The PDK used here is ASAP7 with modified .lib files: the timing, capacitance and power values were changed, while the .lef, .gds and wire RC files are unchanged. All results below are for the modified .lib, and differ from what the original PDK gives.

$ cat src/rtl/reg_cpu_arb.sv
// reg_cpu_arb: round-robin arbiter sequencing NREQ requesters onto one register CPU bus
module reg_cpu_arb #(
  parameter int DW      = 32,
  parameter int AW      = 32,
  parameter int NREQ    = 4,
  parameter int TIMEOUT = 64
) (
  input  logic               reg_cpu_clk,
  input  logic               rst,
  input  logic [NREQ-1:0]    req_valid,
  output logic [NREQ-1:0]    req_ready,
  input  logic [NREQ-1:0]    req_we,
  input  logic [NREQ*AW-1:0] req_addr,
  input  logic [NREQ*DW-1:0] req_wdata,
  output logic [NREQ-1:0]    rsp_valid,
  output logic               rsp_err,
  output logic [DW-1:0]      rsp_rdata,
  output logic               busy,
  output logic               reg_cpu_cs,
  output logic [AW-1:0]      reg_cpu_addr,
  output logic [DW-1:0]      reg_cpu_wr_data,
  output logic               reg_cpu_we,
  output logic               reg_cpu_re,
  input  logic [DW-1:0]      reg_cpu_rd_data,
  input  logic               reg_cpu_wack,
  input  logic               reg_cpu_rdv
);
  localparam int LW = $clog2(NREQ);
  localparam logic [15:0] TO_LAST = 16'(TIMEOUT - 1);
  typedef enum logic [1:0] {IDLE, ACCESS, RESP} state_t;
  state_t state_q, state_d;
  logic [LW-1:0] last_q, last_d, gnt_q, gnt_d, win, cand;
  logic found, ack, tmo;
  logic txn_we_q, txn_we_d, cs_q, cs_d, we_q, we_d, re_q, re_d, err_q, err_d;
  logic [AW-1:0] addr_q, addr_d;
  logic [DW-1:0] wdata_q, wdata_d, rdata_q, rdata_d;
  logic [15:0] cnt_q, cnt_d;
  logic [NREQ-1:0] rsp_q, rsp_d;
  // Rotating search starting just after the last granted requester
  always_comb begin
    found = 1'b0;
    win   = '0;
    cand  = '0;
    for (int k = 1; k <= NREQ; k++) begin
      cand = (int'(last_q) + k >= NREQ) ? LW'(int'(last_q) + k - NREQ) : LW'(int'(last_q) + k);
      if (!found && req_valid[cand]) begin
        found = 1'b1;
        win   = cand;
      end
    end
  end
  assign req_ready = (state_q == IDLE && found && !rst) ? NREQ'(1) << win : '0;
  assign ack = txn_we_q ? reg_cpu_wack : reg_cpu_rdv;
  assign tmo = (TIMEOUT != 0) && (cnt_q == TO_LAST);
  always_comb begin
    state_d  = state_q;
    last_d   = last_q;
    gnt_d    = gnt_q;
    txn_we_d = txn_we_q;
    addr_d   = addr_q;
    wdata_d  = wdata_q;
    cnt_d    = cnt_q;
    cs_d     = cs_q;
    we_d     = we_q;
    re_d     = re_q;
    err_d    = err_q;
    rdata_d  = rdata_q;
    rsp_d    = '0;
    unique case (state_q)
      IDLE: if (found) begin
        state_d  = ACCESS;
        last_d   = win;
        gnt_d    = win;
        txn_we_d = req_we[win];
        addr_d   = req_addr[int'(win)*AW +: AW];
        wdata_d  = req_wdata[int'(win)*DW +: DW];
        cnt_d    = '0;
        cs_d     = 1'b1;
        we_d     = req_we[win];
        re_d     = !req_we[win];
      end
      ACCESS: if (ack || tmo) begin
        state_d = RESP;
        cs_d    = 1'b0;
        we_d    = 1'b0;
        re_d    = 1'b0;
        rsp_d   = NREQ'(1) << gnt_q;
        err_d   = !ack;
        rdata_d = (ack && !txn_we_q) ? reg_cpu_rd_data : '0;
      end else begin
        cnt_d = cnt_q + 16'd1;
      end
      default: state_d = IDLE;
    endcase
  end
  always_ff @(posedge reg_cpu_clk) begin
    if (rst) begin
      state_q  <= IDLE;
      last_q   <= LW'(NREQ - 1);
      gnt_q    <= '0;
      txn_we_q <= 1'b0;
      addr_q   <= '0;
      wdata_q  <= '0;
      cnt_q    <= '0;
      cs_q     <= 1'b0;
      we_q     <= 1'b0;
      re_q     <= 1'b0;
      err_q    <= 1'b0;
      rdata_q  <= '0;
      rsp_q    <= '0;
    end else begin
      state_q  <= state_d;
      last_q   <= last_d;
      gnt_q    <= gnt_d;
      txn_we_q <= txn_we_d;
      addr_q   <= addr_d;
      wdata_q  <= wdata_d;
      cnt_q    <= cnt_d;
      cs_q     <= cs_d;
      we_q     <= we_d;
      re_q     <= re_d;
      err_q    <= err_d;
      rdata_q  <= rdata_d;
      rsp_q    <= rsp_d;
    end
  end
  assign busy            = state_q != IDLE;
  assign rsp_valid       = rsp_q;
  assign rsp_err         = err_q;
  assign rsp_rdata       = rdata_q;
  assign reg_cpu_cs      = cs_q;
  assign reg_cpu_we      = we_q;
  assign reg_cpu_re      = re_q;
  assign reg_cpu_addr    = addr_q;
  assign reg_cpu_wr_data = wdata_q;
endmodule
$ cat config.mk
export PLATFORM = asap7
export DESIGN_NAME = reg_cpu_arb
export DESIGN_NICKNAME = d
export VERILOG_FILES = /design/src/rtl/reg_cpu_arb.sv
export SDC_FILE = /design/constraint.sdc
export NUM_CORES = 1
export LEC_CHECK = 0
export BUFFER_PORTS_ARGS = -buffer_cell BUFx2_ASAP7_75t_R
export CAP_MARGIN = 10
export CORE_MARGIN = 2
export CORE_UTILIZATION = 35
export CORNER = WC
export CTS_BUF_LIST = BUFx8_ASAP7_75t_R BUFx16f_ASAP7_75t_R
export DETAILED_ROUTE_END_ITERATION = 7
export SLEW_MARGIN = 20
export SYNTH_ARGS = -nofsm -noshare
export SYNTH_HDL_FRONTEND = slang
export SYNTH_SLANG_ARGS = --single-unit
export WC_NLDM_LIB_FILES = /design/modified/asap7sc7p5t_AO_RVT_SS_nldm_211120.lib /design/modified/asap7sc7p5t_INVBUF_RVT_SS_nldm_220122.lib /design/modified/asap7sc7p5t_OA_RVT_SS_nldm_211120.lib /design/modified/asap7sc7p5t_SIMPLE_RVT_SS_nldm_211120.lib /design/modified/asap7sc7p5t_SEQ_RVT_SS_nldm_220123.lib
$ cat constraint.sdc
# times in ps, capacitances in fF
create_clock -name reg_cpu_clk -period 712 [get_ports reg_cpu_clk]
set_input_delay 178 -clock reg_cpu_clk [delete_from_list [all_inputs] [get_ports reg_cpu_clk]]
set_output_delay 178 -clock reg_cpu_clk [all_outputs]
set_load 2 [all_outputs]
$ cat asap7_excerpts/config.mk
# From asap7/config.mk (excerpt)
# A value set with ?= is a default, which the design's own settings replace.
export DONT_USE_CELLS          = *x1p*_ASAP7* *xp*_ASAP7*
export DONT_USE_CELLS          += SDF* ICG*
export IO_PLACER_H             ?= M4
export IO_PLACER_V             ?= M5
export MIN_ROUTING_LAYER       ?= M2
export MIN_CLK_ROUTING_LAYER   ?= M4
export MAX_ROUTING_LAYER       ?= M7
$ cat asap7_excerpts/tech.lef
# From asap7/lef/asap7_tech_1x_201209.lef (excerpt)
LAYER M2
  TYPE ROUTING ;
  DIRECTION HORIZONTAL ;
  WIDTH 0.018 ;
  PITCH 0.045 0.036 ;
END M2
LAYER M3
  TYPE ROUTING ;
  DIRECTION VERTICAL ;
  PITCH 0.036 ;
  WIDTH 0.018 ;
END M3
LAYER M4
  TYPE ROUTING ;
  DIRECTION HORIZONTAL ;
  PITCH 0.048 ;
  WIDTH 0.024 ;
END M4
LAYER M5
  TYPE ROUTING ;
  DIRECTION VERTICAL ;
  PITCH 0.048 ;
  WIDTH 0.024 ;
END M5
LAYER M6
  TYPE ROUTING ;
  DIRECTION HORIZONTAL ;
  PITCH 0.064 ;
  WIDTH 0.032 ;
END M6
LAYER M7
  TYPE ROUTING ;
  DIRECTION VERTICAL ;
  PITCH 0.064 ;
  WIDTH 0.032 ;
  TYPE ROUTING ;
  DIRECTION VERTICAL ;
END M7
# From asap7/lef/asap7sc7p5t_28_R_1x_220121a.lef (excerpt)
SITE asap7sc7p5t
  CLASS CORE ;
  SIZE 0.054 BY 0.270 ;
END asap7sc7p5t
$ cat asap7_excerpts/setRC.tcl
# From asap7/setRC.tcl (excerpt)
# Resistance in kohm and capacitance in fF, per um of wire. Final timing uses extracted values instead.
set_layer_rc -layer M2 -resistance 4.62311E-02 -capacitance 1.84542E-01
set_layer_rc -layer M3 -resistance 3.63251E-02 -capacitance 1.53955E-01
set_layer_rc -layer M4 -resistance 2.03083E-02 -capacitance 1.89434E-01
set_layer_rc -layer M5 -resistance 1.93005E-02 -capacitance 1.71593E-01
set_layer_rc -layer M6 -resistance 1.18619E-02 -capacitance 1.76146E-01
set_layer_rc -layer M7 -resistance 1.25311E-02 -capacitance 1.47030E-01
set_wire_rc -signal -resistance 3.23151E-02 -capacitance 1.73323E-01
set_wire_rc -clock -resistance 5.13971E-02 -capacitance 1.44549E-01
$ cat asap7_excerpts/modified/cells.lib
/* modified .lib: these are not the original PDK's values */
/* Excerpt of the modified library that the flow read. Cells: for some kinds of gate, the type with
   the most instances after synthesis of the first run. Some cells of the worst setup path after
   layout of the first run are included. Delay tables are given for some arcs of that path, cut to
   the rows and columns near its slews and loads. Further tables are examples, with their first few
   index points only. Units and nominal conditions, the same in each file, are given once. Other
   cells, attributes and tables are omitted. */
/* /design/modified/asap7sc7p5t_AO_RVT_SS_nldm_211120.lib (modified) */
library (asap7sc7p5t_AO_RVT_SS_nldm_211120) {
  delay_model : table_lookup;
  capacitive_load_unit (1,ff);
  leakage_power_unit : "1pW";
  time_unit : "1ps";
  voltage_unit : "1V";
  nom_voltage : 0.63;
  lu_table_template (delay_template_7x7_x1) {
    variable_1 : input_net_transition;
    variable_2 : total_output_net_capacitance;
  }
  power_lut_template (power_template_7x7_x1) {
    variable_1 : input_transition_time;
    variable_2 : total_output_net_capacitance;
  }
  cell (AO21x1_ASAP7_75t_R) {
    area : 0.08748;
    leakage_power () {
      value : 1260.5;
    }
    pin (Y) {
      direction : output;
      function : "(A1 * A2) + (B)";
      max_capacitance : 46.08;
      timing () {
        related_pin : "A1";
        timing_sense : positive_unate;
        timing_type : combinational;
        cell_rise (delay_template_7x7_x1) {
          index_1 ("5, 10");
          index_2 ("0.72, 1.44, 2.88");
          values ( \
            "25.2663, 30.6428, 40.5484", \
            "26.5593, 31.939, 41.8431" \
          );
        }
      }
      internal_power () {
        related_pin : "B";
        when : "(!A1 * !A2)";
        rise_power (power_template_7x7_x1) {
          index_1 ("5, 10");
          index_2 ("0.72, 1.44");
          values ( \
            "0.120548, 0.124503", \
            "0.117057, 0.121164" \
          );
        }
      }
    }
    pin (A1) {
      direction : input;
      capacitance : 0.499071;
    }
    pin (A2) {
      direction : input;
      capacitance : 0.512404;
    }
    pin (B) {
      direction : input;
      capacitance : 0.513267;
    }
  }
}
/* /design/modified/asap7sc7p5t_INVBUF_RVT_SS_nldm_220122.lib (modified) */
library (asap7sc7p5t_INVBUF_RVT_SS_nldm_211120) {
  lu_table_template (delay_template_7x7_x1) {
    variable_1 : input_net_transition;
    variable_2 : total_output_net_capacitance;
  }
  cell (BUFx2_ASAP7_75t_R) {
    area : 0.0729;
    leakage_power () {
      value : 1621.87;
    }
    pin (Y) {
      direction : output;
      function : "A";
      max_capacitance : 92.16;
      timing () {
        related_pin : "A";
        timing_sense : positive_unate;
        timing_type : combinational;
        cell_rise (delay_template_7x7_x1) {
          index_1 ("10, 20, 40");
          index_2 ("1.44, 2.88, 5.76");
          values ( \
            "27.0933, 32.5744, 42.4224", \
            "30.7939, 36.2255, 46.1851", \
            "37.8031, 43.2558, 53.2246" \
          );
        }
      }
    }
    pin (A) {
      direction : input;
      capacitance : 0.693905;
    }
  }
  cell (INVx1_ASAP7_75t_R) {
    area : 0.04374;
    leakage_power () {
      value : 1131.45;
    }
    pin (Y) {
      direction : output;
      function : "!A";
      max_capacitance : 46.08;
      timing () {
        related_pin : "A";
        timing_sense : negative_unate;
        timing_type : combinational;
        cell_rise (delay_template_7x7_x1) {
          index_1 ("5, 10, 20");
          index_2 ("0.72, 1.44, 2.88");
          values ( \
            "5.56418, 8.18905, 13.3721", \
            "6.55508, 9.19806, 14.387", \
            "8.5176, 11.2161, 16.4167" \
          );
        }
      }
    }
    pin (A) {
      direction : input;
      capacitance : 0.654006;
    }
  }
}
/* /design/modified/asap7sc7p5t_OA_RVT_SS_nldm_211120.lib (modified) */
library (asap7sc7p5t_OA_RVT_SS_nldm_211120) {
  lu_table_template (delay_template_7x7_x1) {
    variable_1 : input_net_transition;
    variable_2 : total_output_net_capacitance;
  }
  cell (OAI21x1_ASAP7_75t_R) {
    area : 0.11664;
    leakage_power () {
      value : 1851.93;
    }
    pin (Y) {
      direction : output;
      function : "(!A1 * !A2) + (!B)";
      max_capacitance : 46.08;
      timing () {
        related_pin : "A1";
        timing_sense : negative_unate;
        timing_type : combinational;
        cell_rise (delay_template_7x7_x1) {
          index_1 ("5, 10");
          index_2 ("0.72, 1.44, 2.88");
          values ( \
            "10.4273, 13.6539, 20.008", \
            "11.4008, 14.6121, 21.0118" \
          );
        }
      }
    }
    pin (A1) {
      direction : input;
      capacitance : 1.35728;
    }
    pin (A2) {
      direction : input;
      capacitance : 1.15416;
    }
    pin (B) {
      direction : input;
      capacitance : 1.54118;
    }
  }
}
/* /design/modified/asap7sc7p5t_SIMPLE_RVT_SS_nldm_211120.lib (modified) */
library (asap7sc7p5t_SIMPLE_RVT_SS_nldm_211120) {
  lu_table_template (delay_template_7x7_x1) {
    variable_1 : input_net_transition;
    variable_2 : total_output_net_capacitance;
  }
  power_lut_template (power_template_7x7_x1) {
    variable_1 : input_transition_time;
    variable_2 : total_output_net_capacitance;
  }
  cell (AND2x2_ASAP7_75t_R) {
    area : 0.08748;
    leakage_power () {
      value : 1761.6;
    }
    pin (Y) {
      direction : output;
      function : "(A * B)";
      max_capacitance : 92.16;
      timing () {
        related_pin : "B";
        timing_sense : positive_unate;
        timing_type : combinational;
        cell_rise (delay_template_7x7_x1) {
          index_1 ("40, 80");
          index_2 ("1.44, 2.88");
          values ( \
            "36.0221, 41.2141", \
            "44.4991, 49.8443" \
          );
        }
      }
      internal_power () {
        related_pin : "B";
        rise_power (power_template_7x7_x1) {
          index_1 ("5, 10");
          index_2 ("1.44, 2.88, 5.76");
          values ( \
            "0.202718, 0.211551, 0.219396", \
            "0.200239, 0.208487, 0.216546" \
          );
        }
      }
    }
    pin (A) {
      direction : input;
      capacitance : 0.416171;
    }
    pin (B) {
      direction : input;
      capacitance : 0.456061;
    }
  }
  cell (AND2x6_ASAP7_75t_R) {
    area : 0.17496;
    pin (Y) {
      direction : output;
      function : "(A * B)";
      max_capacitance : 368.64;
      timing () {
        related_pin : "B";
        timing_sense : positive_unate;
        timing_type : combinational;
        cell_rise (delay_template_7x7_x1) {
          index_1 ("40, 80, 160");
          index_2 ("5.76, 11.52");
          values ( \
            "42.2811, 49.0953", \
            "52.1404, 59.1956", \
            "65.6101, 72.7849" \
          );
        }
      }
    }
    pin (A) {
      direction : input;
      capacitance : 0.885446;
    }
    pin (B) {
      direction : input;
      capacitance : 0.850526;
    }
  }
  cell (AND3x1_ASAP7_75t_R) {
    area : 0.08748;
    pin (Y) {
      direction : output;
      function : "(A * B * C)";
      max_capacitance : 46.08;
      timing () {
        related_pin : "A";
        timing_sense : positive_unate;
        timing_type : combinational;
        cell_rise (delay_template_7x7_x1) {
          index_1 ("40, 80, 160, 320");
          index_2 ("2.88, 5.76");
          values ( \
            "53.658, 71.1131", \
            "62.3632, 79.9215", \
            "74.6123, 92.219", \
            "92.6716, 110.476" \
          );
        }
      }
      timing () {
        related_pin : "C";
        timing_sense : positive_unate;
        timing_type : combinational;
        cell_rise (delay_template_7x7_x1) {
          index_1 ("10, 20, 40");
          index_2 ("1.44, 2.88, 5.76, 11.52");
          values ( \
            "37.9753, 47.4024, 64.8502, 98.8954", \
            "39.8622, 49.2853, 66.7454, 100.8", \
            "43.3566, 52.7603, 70.2226, 104.284" \
          );
        }
      }
    }
    pin (A) {
      direction : input;
      capacitance : 0.510261;
    }
    pin (B) {
      direction : input;
      capacitance : 0.475354;
    }
    pin (C) {
      direction : input;
      capacitance : 0.474619;
    }
  }
  cell (NAND2x1_ASAP7_75t_R) {
    area : 0.08748;
    leakage_power () {
      value : 846.517;
    }
    pin (Y) {
      direction : output;
      function : "(!A) + (!B)";
      max_capacitance : 46.08;
      timing () {
        related_pin : "A";
        timing_sense : negative_unate;
        timing_type : combinational;
        cell_rise (delay_template_7x7_x1) {
          index_1 ("5, 10");
          index_2 ("0.72, 1.44");
          values ( \
            "11.6241, 15.3099", \
            "12.9009, 16.6184" \
          );
        }
      }
    }
    pin (A) {
      direction : input;
      capacitance : 1.20237;
    }
    pin (B) {
      direction : input;
      capacitance : 1.20178;
    }
  }
  cell (NOR2x1_ASAP7_75t_R) {
    area : 0.08748;
    leakage_power () {
      value : 2231.67;
    }
    pin (Y) {
      direction : output;
      function : "(!A * !B)";
      max_capacitance : 46.08;
      timing () {
        related_pin : "A";
        timing_sense : negative_unate;
        timing_type : combinational;
        cell_rise (delay_template_7x7_x1) {
          index_1 ("5, 10, 20");
          index_2 ("0.72, 1.44, 2.88");
          values ( \
            "9.4824, 12.6445, 18.8996", \
            "10.5922, 13.7778, 20.0586", \
            "12.5135, 15.7228, 22.0419" \
          );
        }
      }
    }
    pin (A) {
      direction : input;
      capacitance : 0.968411;
    }
    pin (B) {
      direction : input;
      capacitance : 0.984324;
    }
  }
  cell (OR3x1_ASAP7_75t_R) {
    area : 0.08748;
    leakage_power () {
      value : 1129.64;
    }
    pin (Y) {
      direction : output;
      function : "(A) + (B) + (C)";
      max_capacitance : 46.08;
      timing () {
        related_pin : "A";
        timing_sense : positive_unate;
        timing_type : combinational;
        cell_rise (delay_template_7x7_x1) {
          index_1 ("5, 10, 20");
          index_2 ("0.72, 1.44, 2.88");
          values ( \
            "11.743, 14.7179, 20.4185", \
            "12.8076, 15.7971, 21.5245", \
            "14.9306, 17.9043, 23.5666" \
          );
        }
      }
    }
    pin (A) {
      direction : input;
      capacitance : 0.516228;
    }
    pin (B) {
      direction : input;
      capacitance : 0.480249;
    }
    pin (C) {
      direction : input;
      capacitance : 0.480739;
    }
  }
  cell (XOR2x2_ASAP7_75t_R) {
    area : 0.16038;
    leakage_power () {
      value : 3489.02;
    }
    pin (Y) {
      direction : output;
      function : "(A * !B) + (!A * B)";
      max_capacitance : 92.16;
      timing () {
        related_pin : "A";
        timing_sense : positive_unate;
        timing_type : combinational;
        when : "!B";
        cell_rise (delay_template_7x7_x1) {
          index_1 ("5, 10, 20");
          index_2 ("1.44, 2.88, 5.76");
          values ( \
            "30.1288, 35.6977, 45.2928", \
            "31.4573, 37.0143, 46.6026", \
            "33.7459, 39.3026, 48.8755" \
          );
        }
      }
    }
    pin (A) {
      direction : input;
      capacitance : 0.855728;
    }
    pin (B) {
      direction : input;
      capacitance : 0.910168;
    }
  }
}
/* /design/modified/asap7sc7p5t_SEQ_RVT_SS_nldm_220123.lib (modified) */
library (asap7sc7p5t_SEQ_RVT_SS_nldm_220123) {
  lu_table_template (delay_template_7x7) {
    variable_1 : input_net_transition;
    variable_2 : total_output_net_capacitance;
  }
  power_lut_template (passive_power_template_7x1) {
    variable_1 : input_transition_time;
  }
  cell (DFFHQNx1_ASAP7_75t_R) {
    area : 0.2916;
    leakage_power () {
      value : 2487.11;
    }
    pin (QN) {
      direction : output;
      function : "IQN";
      max_capacitance : 46.08;
      timing () {
        related_pin : "CLK";
        timing_sense : non_unate;
        timing_type : rising_edge;
        cell_rise (delay_template_7x7) {
          index_1 ("20, 40");
          index_2 ("5.76, 11.52");
          values ( \
            "94.8256, 125.981", \
            "100.397, 131.556" \
          );
        }
      }
    }
    pin (CLK) {
      direction : input;
      capacitance : 0.571697;
      internal_power () {
        when : "(!D * !QN)";
        fall_power (passive_power_template_7x1) {
          index_1 ("5, 10, 20");
          values ( \
            "0.361042, 0.359359, 0.356082" \
          );
        }
      }
    }
    pin (D) {
      direction : input;
      capacitance : 0.671649;
    }
    ff (IQN,IQNN) {
      clocked_on : "CLK";
      next_state : "!D";
    }
  }
}
# results with the modified .lib
; ---- Word-level counts from Yosys, hierarchy flattened
; Cells that the tools add are included.
; Widths: inputs -> output; s select.
[word_totals]
wordCells = 103
out_inout_bits = 109
inputBits = 300
reg_bits = 127
[classes]
mux = 38
n_lt_le_gt_ge = 9
n_reduce_logical = 23
eq_ne = 5
n_shift = 4
addsub = 9
bitwise_logic = 2
[op_table]
columns = cell, n
row1 = $shiftx 128x8->32, 2
row2 = $mux 16, 2
row3 = $mux 32, 1
row4 = $pmux 16 s2, 1
row5 = $mux 2, 10
row6 = $add 16x1->16 const B, 1
row7 = $eq 16x6->1 const B, 1
row8 = $lt 2x3->1 const B, 5
row9 = $mux 1, 14
row10 = $bmux 1 s2, 5
row11 = $ge 3x3->1 const B, 3
row12 = $shl 1x2->4 const A, 2
row13 = $sub 2x1->2 const B, 4
row14 = $logic_not 1->1, 7
row15 = $add 2x2->3 const B, 2
row16 = $logic_and 1x1->1, 6
row17 = $ne 2x2->1 const B, 3
row18 = $pmux 1 s2, 3
row19 = $reduce_and 2->1, 3
row20 = $reduce_and 3->1, 2
row21 = $add 2x3->4 const B, 1
row22 = $ge 4x3->1 const B, 1
row23 = $mux 4, 1
row24 = $pmux 2 s2, 1
row25 = other kinds (7), 9

; ---- Depth between registers and ports, before layout
; Gate-level depths: netlist of the first run.
[depth]
depth_word = 20
depth_mapped = 8
depth_no_buf = 6

; ---- Worst setup path before layout of the first run
; OpenSTA, ideal clock, no wires.
[synth_path]
path_kind = input port to output port
start = in req_valid[1]
end = out req_ready[1]
slack_ps = 111.8
t_required_ps = 534.0
cell_stages = 5
arrival_ps = 422.2
n_path_buf = 2
path_cell_list = AND2x2 -> AO221x1 -> BUFx5 -> BUFx2 -> AND3x1
[synth_between]
elab_chain_len = 15
word_cells_on_any_way = 26
classes_between = 1 x shift / 17 x mux / 8 x reduce/logical
[synth_rtl]
columns = element, line
row1 = "start, declared", 10  ; input logic [NREQ-1:0] req_valid,
row2 = $bmux 1 s2, 46  ; if (!found && req_valid[cand]) begin
row3 = $mux 1 (not written as such), 46
row4 = $mux 1, 46
row5 = $logic_not 1->1, 46
row6 = $logic_and 1x1->1, 46
row7 = $mux 1, 46
row8 = $logic_not 1->1, 46
row9 = $logic_and 1x1->1, 46
row10 = $mux 1, 46
row11 = $logic_not 1->1, 46
row12 = $logic_and 1x1->1, 46
row13 = $mux 1, 46
row14 = $logic_and 1x1->1 (2 in a row), 52  ; assign req_ready = (state_q == IDLE && found && !rst) ? NREQ'(1) << win : '0;
row15 = $mux 4 (*), 52
row16 = "end, declared", 11  ; output logic [NREQ-1:0] req_ready,
; Mark *: on every way between the ends. The rest lies on a longest branch, timed or not. The select of a mux whose other input is x is not followed.

; ---- Final worst setup path of the first run
[layout_path]
start = reg state_q[1]
end = out req_ready[2]
[layout_between]
elab_chain_len = 4
[layout_rtl]
columns = element, line
row1 = "start, declared", 31  ; state_t state_q, state_d;
row2 = "start signal, assigned", 112  ; state_q <= state_d;
row3 = $logic_not 2->1, 52
row4 = $logic_and 1x1->1 (2 in a row), 52
row5 = $mux 4, 52
; No other way between the ends.

; ---- The excerpt's cells in the synthesized netlist of the first run
[synth_cells_by_type]
columns = cell_type, n, area_um2
row1 = AND2x2, 142, 12.422
row2 = AO21x1, 138, 12.072
row3 = DFFHQNx1, 127, 37.033
row4 = INVx1, 114, 4.986
row5 = BUFx2, 94, 6.853
row6 = AND3x1, 15, 1.312
row7 = NAND2x1, 9, 0.787
row8 = OAI21x1, 8, 0.933
row9 = OR3x1, 7, 0.612
row10 = XOR2x2, 5, 0.802
row11 = NOR2x1, 5, 0.437
row12 = AND2x6, 2, 0.350
row13 = types not in the excerpt (21), 144, 20.762
row14 = total, 810, 99.363

; ---- Cell delays on the worst setup path of the routed design of the first run
; With extracted wires. A load is pins plus wire; the timer also models wire resistance, so a delay can differ from the table's value at that load.
[layout_path_start]
path_kind = flip-flop to output port
launch_clk_at_ps = 132.7
[layout_path_arcs]
columns = cell_type, arc, edge_in_out, wire_delay_in_ps, input_slew_ps, load_cap_fF, cell_delay_ps
row1 = DFFHQNx1, CLK to QN, rise to rise, 0.0, 22.9, 5.88, 95.9
row2 = AND3x1, A to Y, rise to rise, 0.9, 83.3, 4.54, 72.9
row3 = AND2x6, B to Y, rise to rise, 0.3, 69.8, 5.01, 48.5
row4 = AND3x1, C to Y, rise to rise, 0.4, 22.8, 3.90, 55.5
row5 = AND2x2, B to Y, rise to rise, 0.9, 60.7, 1.02, 38.9
row6 = BUFx2, A to Y, rise to rise, 0.1, 18.9, 2.30, 33.5
[layout_path_end]
arrival_ps = 480.7
t_required_ps = 534.0
slack_ps = 53.3

# results with the modified .lib
==> results.toml, run 1 <==
[status]
outcome = "complete, no violations"

[placement]
placed_area_sq_um = 127
portBuffers = 408
placedCellCount = 1254
place_congestion = 0.583
hpwl_mm = 2.70

[cts]
clk_pin_slew_ps = 23
cts_buffer_depth = 2
cts_hold_buf = 0
cts_tree = "done"
cts_buffers = 17
htree_levels = 4
cts_sinks = 127
postCtsSetupBuffers = 0
cts_resized = 0
cts-root-buf = "BUFx8"
clk_latency_ps = 136

[floorplanning]
rows = 61
fp.dieH_microns = 20.8
ioPinCount = 409
die_x_microns = 20.8
initial_utilization_pct = 35.9
core_sq_um = 277
die_area_sq_um = 435

[worst_setup_path]
r2r-end = "reg_cpu_addr[18]"
start_kind = "flop"
end_kind = "primary output"
critPathArrivalTime_ps = 481
cp_max_fo = 8
r2r-start = "last_q[1]"
required_ps = 534
r2r_cells = 6
path_class = "flop to primary output"
r2r_slack_ps = 200

[power_and_ir_drop]
vdd_drop_max_uv = 2600
p_total_uw = 661
p_leak_uw = 1.57
powerDensity_mw_per_mm2 = 4840

[timing]
fmax_ghz = 1.52
tightestPinTransition_ps = 222
drv_slew = 0
tns_ps = 0
rsz0062_at_grt = "no"
slew_headroom_pct = 30.6
hold_viol = 0
finClkSkew_ps = 13.1
min_period_ps = 659
setup_violations = 0
min_period_over_period_pct = 92.5

[detailed_routing]
vias = 8968
wl_per_cell_microns = 2.69
dr.first_iter.drc_count = 262
vias_per_cell = 6.97
drc = 0
drt-total-wl_mm = 3.46
drt-pass1-iter-count = 4
ant_nets = 0

[synth]
synth_seq_cells = 127
yosysMostFrequentCell = "AND2x2"
syn_nets = 1110
synth_largest_area_cell = "DFFHQNx1"
synthAdderAreaFrac_pct = 0
synth_compound_area_share_pct = 31.2
netlist_area_sq_um = 99.4
synthXorXnorAreaFrac_pct = 0.807
syn-instance-count = 810
yosys.cell_types.count = 33
synth_comb_area_leader = "compound AO/OA/AOI/OAI gates"
synth-main-ff-cell = "DFFHQNx1"
synth_common_cells = "AND2x2, AO21x1, DFFHQNx1, INVx1, BUFx2"
ys_top_cells_by_area = "DFFHQNx1, AND2x2, AO21x1"
synth-simple-area-share_pct = 18.5
syn_avg_cell_area_sq_um = 0.123
seq_area_frac_synth_pct = 37.3
ys_warn_count = 1
ys_async_sr_fraction_pct = 0
synth_top_area_share_pct = 37.3

[grt]
grt_pass1_wl_mm = 4.92
track_usage_pct = 9.19
grt_overflow_total = 0
grt_max_degree = 83
grt_pass1_vias = 8329

[finish]
drive_gt1_share_pct = 58.8
synthToLayoutAreaGrowth_pct = 37.5
fin_nets = 1451
fill_cells = 1490
final_cells = 1286
final_cell_area_sq_um = 137
diodes = 0

[hold_path]
hold_depth = 1
hold_end = "rsp_valid[2]"
min-delay-start = "gnt_q[0]"
hold_class = "flop to flop"

[run]
drv_cap = 0
==> registers in the layout, summed over array words and instances (netlist names) <==
register and flops:
cnt_q 16, gnt_q 2, last_q 2, reg_cpu_addr 32, reg_cpu_cs 1, reg_cpu_re 1
reg_cpu_we 1, reg_cpu_wr_data 32, rsp_err 1, rsp_rdata 32, rsp_valid 4, state_q 2
txn_we_q 1
==> how the worst max path moves through the flow <==
stage	to	slack, ps	from	cells after the start
2_1_floorplan	req_ready[1]	112	req_valid[1]	5
6_report	req_ready[2]	53	state_q[1]	5
3_3_place_gp	req_ready[2]	60	req_valid[3]	7
3_5_place_dp	req_ready[2]	62	req_valid[3]	7
4_1_cts	req_ready[2]	55	state_q[1]	5
5_1_grt	req_ready[2]	40	state_q[1]	5
==> area by class of cell <==
type                    count  area (sq um)  area share (%)
multi-input cells         473          50.3            36.8
clock inverters            12          3.53            2.58
flip-flops and latches    127          37.0            27.1
clock buffers              20          6.27            4.59
well taps                 122          3.56            2.60
inverters                 114          4.99            3.65
repair buffers            418          31.0            22.7
==> layout by cell type, fill, tap and decap left out, types with 4 or more instances in the layout <==
master          n
BUFx16f        19
CKINVDCx6p67    4
INVx1         114
CKINVDCx8       5
OAI21x1         8
OA21x2          5
NAND2x1         9
DFFHQNx1      127
BUFx2         412
AND4x1          6
AOI21x1         4
OA211x2         7
XOR2x2          5
OR4x1           4
AND2x2        142
NOR2x1          5
AO222x2        64
AO21x1        138
AO32x1         34
AND3x1         15
OR3x1           7
==> metal layers <==
layer / GRT usage [%] / up-vias / wire length [microns]
M7: 0 / - / 0
M6: 0 / 0 / 0
M5: 8.08 / 2 / 491
M4: 7.81 / 258 / 621
M3: 13.8 / 740 / 1230
M2: 17.0 / 4458 / 1120
M1: - / 3510 / -
==> where the power goes <==
part	switching [uW]	leakage [uW]	total [uW]	internal (uW)
Combinational	91.7	1.13	219	126
Sequential	7.54	0.269	170	162
Clock	119	0.165	273	154
==> kinds of logic after synthesis <==
logic type	after synthesis
and+or+nand+nor	202
xor gates and xnor gates	5
AOI/OAI and AO/OA	266
DFF	127
buffers and inverters	210
==> stage by stage <==
stage | worst slack [ps] | hold slack [ps] | utilization [%]
6_report | 53.3 | 71.3 | 49.4
5_1_grt | 40.3 | 72.4 | 49.4
4_1_cts | 55.4 | 72.8 | 49.4
3_5_place_dp | 61.7 | 75.6 | 45.9
3_3_place_gp | 59.7 | 76.6 | 45.9
2_1_floorplan | 112 | 70.6 | -
==> critical path: stages, from the launching register on <==
cell and delay, ps:
DFFHQNx1 96, AND3x1 73, AND2x6 49, AND3x1 56, AND2x2 39, BUFx2 34
(Power assumes the default switching activity.)
==> inputs of run 2 (changes only) <==
- GPL_TIMING_DRIVEN: unset -> 1
- MAX_ROUTING_LAYER: unset -> M5
# results with the modified .lib
==> run 2 against run 1 <==
  * Wire length rose by 0.90%
  * Clock skew fell by 0.47 ps
  * Global-route usage rose by 2.8 points
  * Clock power fell by 2%
  * Non-clock buffer count did not move
  * Via count rose by 0.57%
  * Hold slack improved by 0.53 ps
  * Die area did not move
  * Sequential share of layout area did not move
  * Register-to-register slack got worse by 32 ps
==> results.toml, run 2 (synthesis gave the netlist of run 1 again) <==
[status]
outcome = "complete, no violations"

[finish]
drive_gt1_share_pct = 58.8
synthToLayoutAreaGrowth_pct = 37.5
fin_nets = 1451
final_cells = 1286
diodes = 0
final_cell_mix = "BUFx2, AND2x2, AO21x1, DFFHQNx1, INVx1"
final_common_cell = "BUFx2"
final_util_pct = 49.4

[worst_setup_path]
setup.worst_path.start = "state_q[1]"
critPathBufInv = 1
critPathTopFamily = "simple AND/OR/NAND/NOR gates"
r2r-end = "reg_cpu_addr[18]"
r2r-start = "last_q[1]"
start_kind = "flop"
r2r_cells = 6
critPathMaxStageDelay_ps = 96
r2r_slack_ps = 167
end_kind = "primary output"
required_ps = 534
cpMaxStageDelayCell = "DFFHQNx1"
critPathArrivalTime_ps = 480
path_common_cell = "AND3x1"
cp_max_fo = 8
cp_cell_sequence = "AND3x1, AND2x6, AND3x1, AND2x2, BUFx2"
path_class = "flop to primary output"

[cts]
cts_buffer_depth = 2
clk_pin_slew_ps = 24
cts-root-buf = "BUFx8"
clk_latency_ps = 136
cts_hold_buf = 0
cts_buffers = 17
cts_tree = "done"
htree_levels = 4
cts_sinks = 127
cts_resized = 0
postCtsSetupBuffers = 0

[power_and_ir_drop]
powerDensity_mw_per_mm2 = 4810
p_int_uw = 436
p_leak_uw = 1.56
comb_power_share_pct = 33.4
sequentialPowerShare_pct = 25.8
p_sw_uw = 220
vdd_drop_max_uv = 2770
swShare_pct = 33.4
p_clk_share_pct = 40.8

[grt]
grt_overflow_total = 0
grt_pass1_vias = 8239
grt_max_degree = 83
grt_pass1_wl_mm = 4.91
track_usage_pct = 12.0

[placement]
portBuffers = 408
place_congestion = 0.633
place_ws_ps = 61.5
hpwl_mm = 2.70
placedCellCount = 1254

[timing]
tightestPinTransition_ps = 240
slew_headroom_pct = 25.0
min_period_ps = 658
min_period_over_period_pct = 92.5
tns_ps = 0
rsz0062_at_grt = "no"
hold_viol = 0
drv_slew = 0
setup_violations = 0
fmax_ghz = 1.52
finClkSkew_ps = 12.7
setup_ws_ps = 53.7
holdWs_ps = 71.9

[detailed_routing]
drt-total-wl_mm = 3.49
drt-pass1-iter-count = 4
ant_nets = 0
drc = 0
vias_per_cell = 7.01
dr.first_iter.drc_count = 216
vias = 9019
wl_per_cell_microns = 2.71

[floorplanning]
initial_utilization_pct = 35.9
ioPinCount = 409
rows = 61
die_area_sq_um = 435
core_sq_um = 277
die_x_microns = 20.8
fp.dieH_microns = 20.8

[hold_path]
hold_class = "flop to flop"
hold_depth = 1
hold_end = "rsp_valid[2]"
min-delay-start = "gnt_q[0]"

[run]
drv_cap = 0
[run 2: changes by cell type in the layout (fill, tap and decap cells not counted), sizes merged]
cell / delta
CKINVDC: +1
BUF: -1
[run 2: power by group through the flow]
stage	logic [uW]	registers, uW	clock network, uW
after floorplan	166	173	0
after global placement	220	174	0
after detailed placement	220	174	0
after CTS	221	170	271
after global routing	230	170	278
final	220	170	268
[run 2: layout make-up]
type	instances	area (sq um)
fill	1458	140
multi-input combinational	473	50.3
sequential	127	37.0
timing repair buffer	418	31.0
clock buffer	19	5.95
inverter	114	4.99
clock inverter	13	3.85
tap	122	3.56
[run 2: metrics by stage]
| step | power [uW] | cell area, sq um |
|---|---|---|
| after floorplan | 340 | 99.4 |
| after global placement | 394 | 127 |
| after detailed placement | 394 | 127 |
| after CTS | 661 | 137 |
| after global routing | 678 | 137 |
| final | 658 | 137 |
[run 2: worst max-delay path by stage]
stage | slack, ps | depth (start not counted) | to
after global routing | 41 | 5 | req_ready[0]
final | 54 | 5 | req_ready[2]
after floorplan | 112 | 5 | req_ready[1]
after CTS | 55 | 5 | req_ready[0]
after detailed placement | 62 | 7 | req_ready[0]
after global placement | 60 | 7 | req_ready[2]
[run 2: layer usage]
layer / global-route usage (%) / up-vias / wire [microns]
M1: - / 3510 / -
M2: 17.6 / 4549 / 1180
M3: 14.4 / 717 / 1270
M4: 7.50 / 243 / 587
M5: 7.18 / 0 / 452
M6: - / 0 / 0
M7: - / - / 0
==> inputs of run 3 (changes only) <==
- CORE_MARGIN: 2 -> 1.2
- PLACE_DENSITY: unset -> 0.67
- clock period: 712 -> 535 ps (I/O delays scaled with it)
# results with the modified .lib
==> run 3 against run 2 <==
  * The flow now finishes with violations (negative setup slack)
  * Largest power group unchanged
  * Clock power rose by 32%
  * Die area fell by 15%
  * Highest routed layer unchanged
  * Cell count rose by 1.5%
==> results.toml, run 3 (synthesis gave the netlist of run 1 again) <==
[timing]
min_period_over_period_pct = 101
drv_slew = 0
tightestPinTransition_ps = 179
min_period_ps = 538
fmax_ghz = 1.86
setup_ws_ps = -2.97
tns_ps = -5.83
finClkSkew_ps = 10.9
hold_viol = 0
slew_headroom_pct = 44.1
rsz0062_at_grt = "yes"
setup_violations = 3

[finish]
drive_gt1_share_pct = 59.5
final_cell_area_sq_um = 139
final_util_pct = 50.1
fin_nets = 1470
synthToLayoutAreaGrowth_pct = 39.5
final_cell_mix = "BUFx2, AND2x2, AO21x1, DFFHQNx1, INVx1"
final_common_cell = "BUFx2"
diodes = 0

[floorplanning]
initial_utilization_pct = 35.9
ioPinCount = 409
die_area_sq_um = 371
fp.dieH_microns = 19.2
die_x_microns = 19.2
rows = 61
core_sq_um = 277

[cts]
cts_buffers = 17
cts_tree = "done"
htree_levels = 4
cts_sinks = 127
clk_pin_slew_ps = 23
clk_latency_ps = 134
cts_hold_buf = 0
cts-root-buf = "BUFx8"
cts_buffer_depth = 2

[hold_path]
hold_class = "input pin to flop"

[worst_setup_path]
start_kind = "flop"
critPathArrivalTime_ps = 404
path_class = "flop to primary output"
end_kind = "primary output"
cp_max_fo = 3
required_ps = 401

[detailed_routing]
wl_m4_microns = 400
vias_per_cell = 6.84
drt-total-wl_mm = 3.02
drc = 0
ant_nets = 0
route.m3.wl_mm = 1.21
dr.first_iter.drc_count = 219
wl_per_cell_microns = 2.31
drt-pass1-iter-count = 4
vias = 8930
drt-m2-wl_mm = 1.10

[placement]
hpwl_mm = 2.31
portBuffers = 408
place_congestion = 0.624
placed_area_sq_um = 128

[power_and_ir_drop]
powerDensity_mw_per_mm2 = 6320
vdd_drop_max_uv = 2980
p_leak_uw = 1.61

[grt]
grt_pass1_vias = 8434
track_usage_pct = 12.5
grt_max_degree = 65
grt_overflow_total = 0
grt_pass1_wl_mm = 4.47

[status]
outcome = "finished, violations left"
violations = "negative setup slack"

[run]
drv_cap = 0
==> run 3: through the flow <==
step	hold slack, ps	total power (uW)	cells	worst slack, ps
after global placement	73.8	524	1263	4.33
after floorplan	70.6	452	810	23.3
final	32.8	876	1305	-2.97
after global routing	30.6	903	1305	-12.7
after detailed placement	74.0	524	1263	1.33
after CTS	30.5	881	1303	-6.16
==> run 3: power by group <==
| group | internal, uW | switching [uW] | leakage [uW] |
|---|---|---|---|
| combinational | 172 | 124 | 1.17 |
| clock | 196 | 157 | 0.162 |
| sequential | 215 | 9.18 | 0.269 |
==> run 3: worst paths after layout <==
check,startpoint,endpoint,slack [ps],depth (start not counted)
worst min register to register,gnt_q[0],rsp_valid[3],65,2
worst max register to register,last_q[0],reg_cpu_addr[19],14,9
worst max-delay path,last_q[0],req_ready[0],-3,6
worst min-delay path,rst,gnt_q[1],33,2
==> run 3: repair_timing <==
action | 4_1_cts | 5_1_grt
endpoints found under the setup margin | 4 | 16
setup buffers | 8 | 2
resized for setup | 11 | 2
pin swaps | 7 | 5
gates cloned | 0 | 0
==> run 3: area by class of cell <==
class,instances,area [sq um]
clock buffer,19,5.95
clock inverter,13,3.75
fill,1433,138
inverter,114,4.99
multi-input combinational,473,50.5
sequential,127,37.0
tap,122,3.56
timing repair buffer,437,32.8
==> run 3: critical path: stages (launching register included) <==
cell and delay (ps):
DFFHQNx1 68, AND2x2 37, AO21x1 40, NAND2x1 25, AND3x4 47, AND2x4 29, BUFx6f 24
==> run 3: metal layers <==
layer | GRT usage (%) | up-vias | share of wire, %
M1 | - | 3548 | -
M6 | - | 0 | 0
M4 | 5.01 | 245 | 13
M3 | 16.2 | 706 | 40
M2 | 20.7 | 4431 | 36
M7 | - | - | 0
M5 | 5.83 | 0 | 10
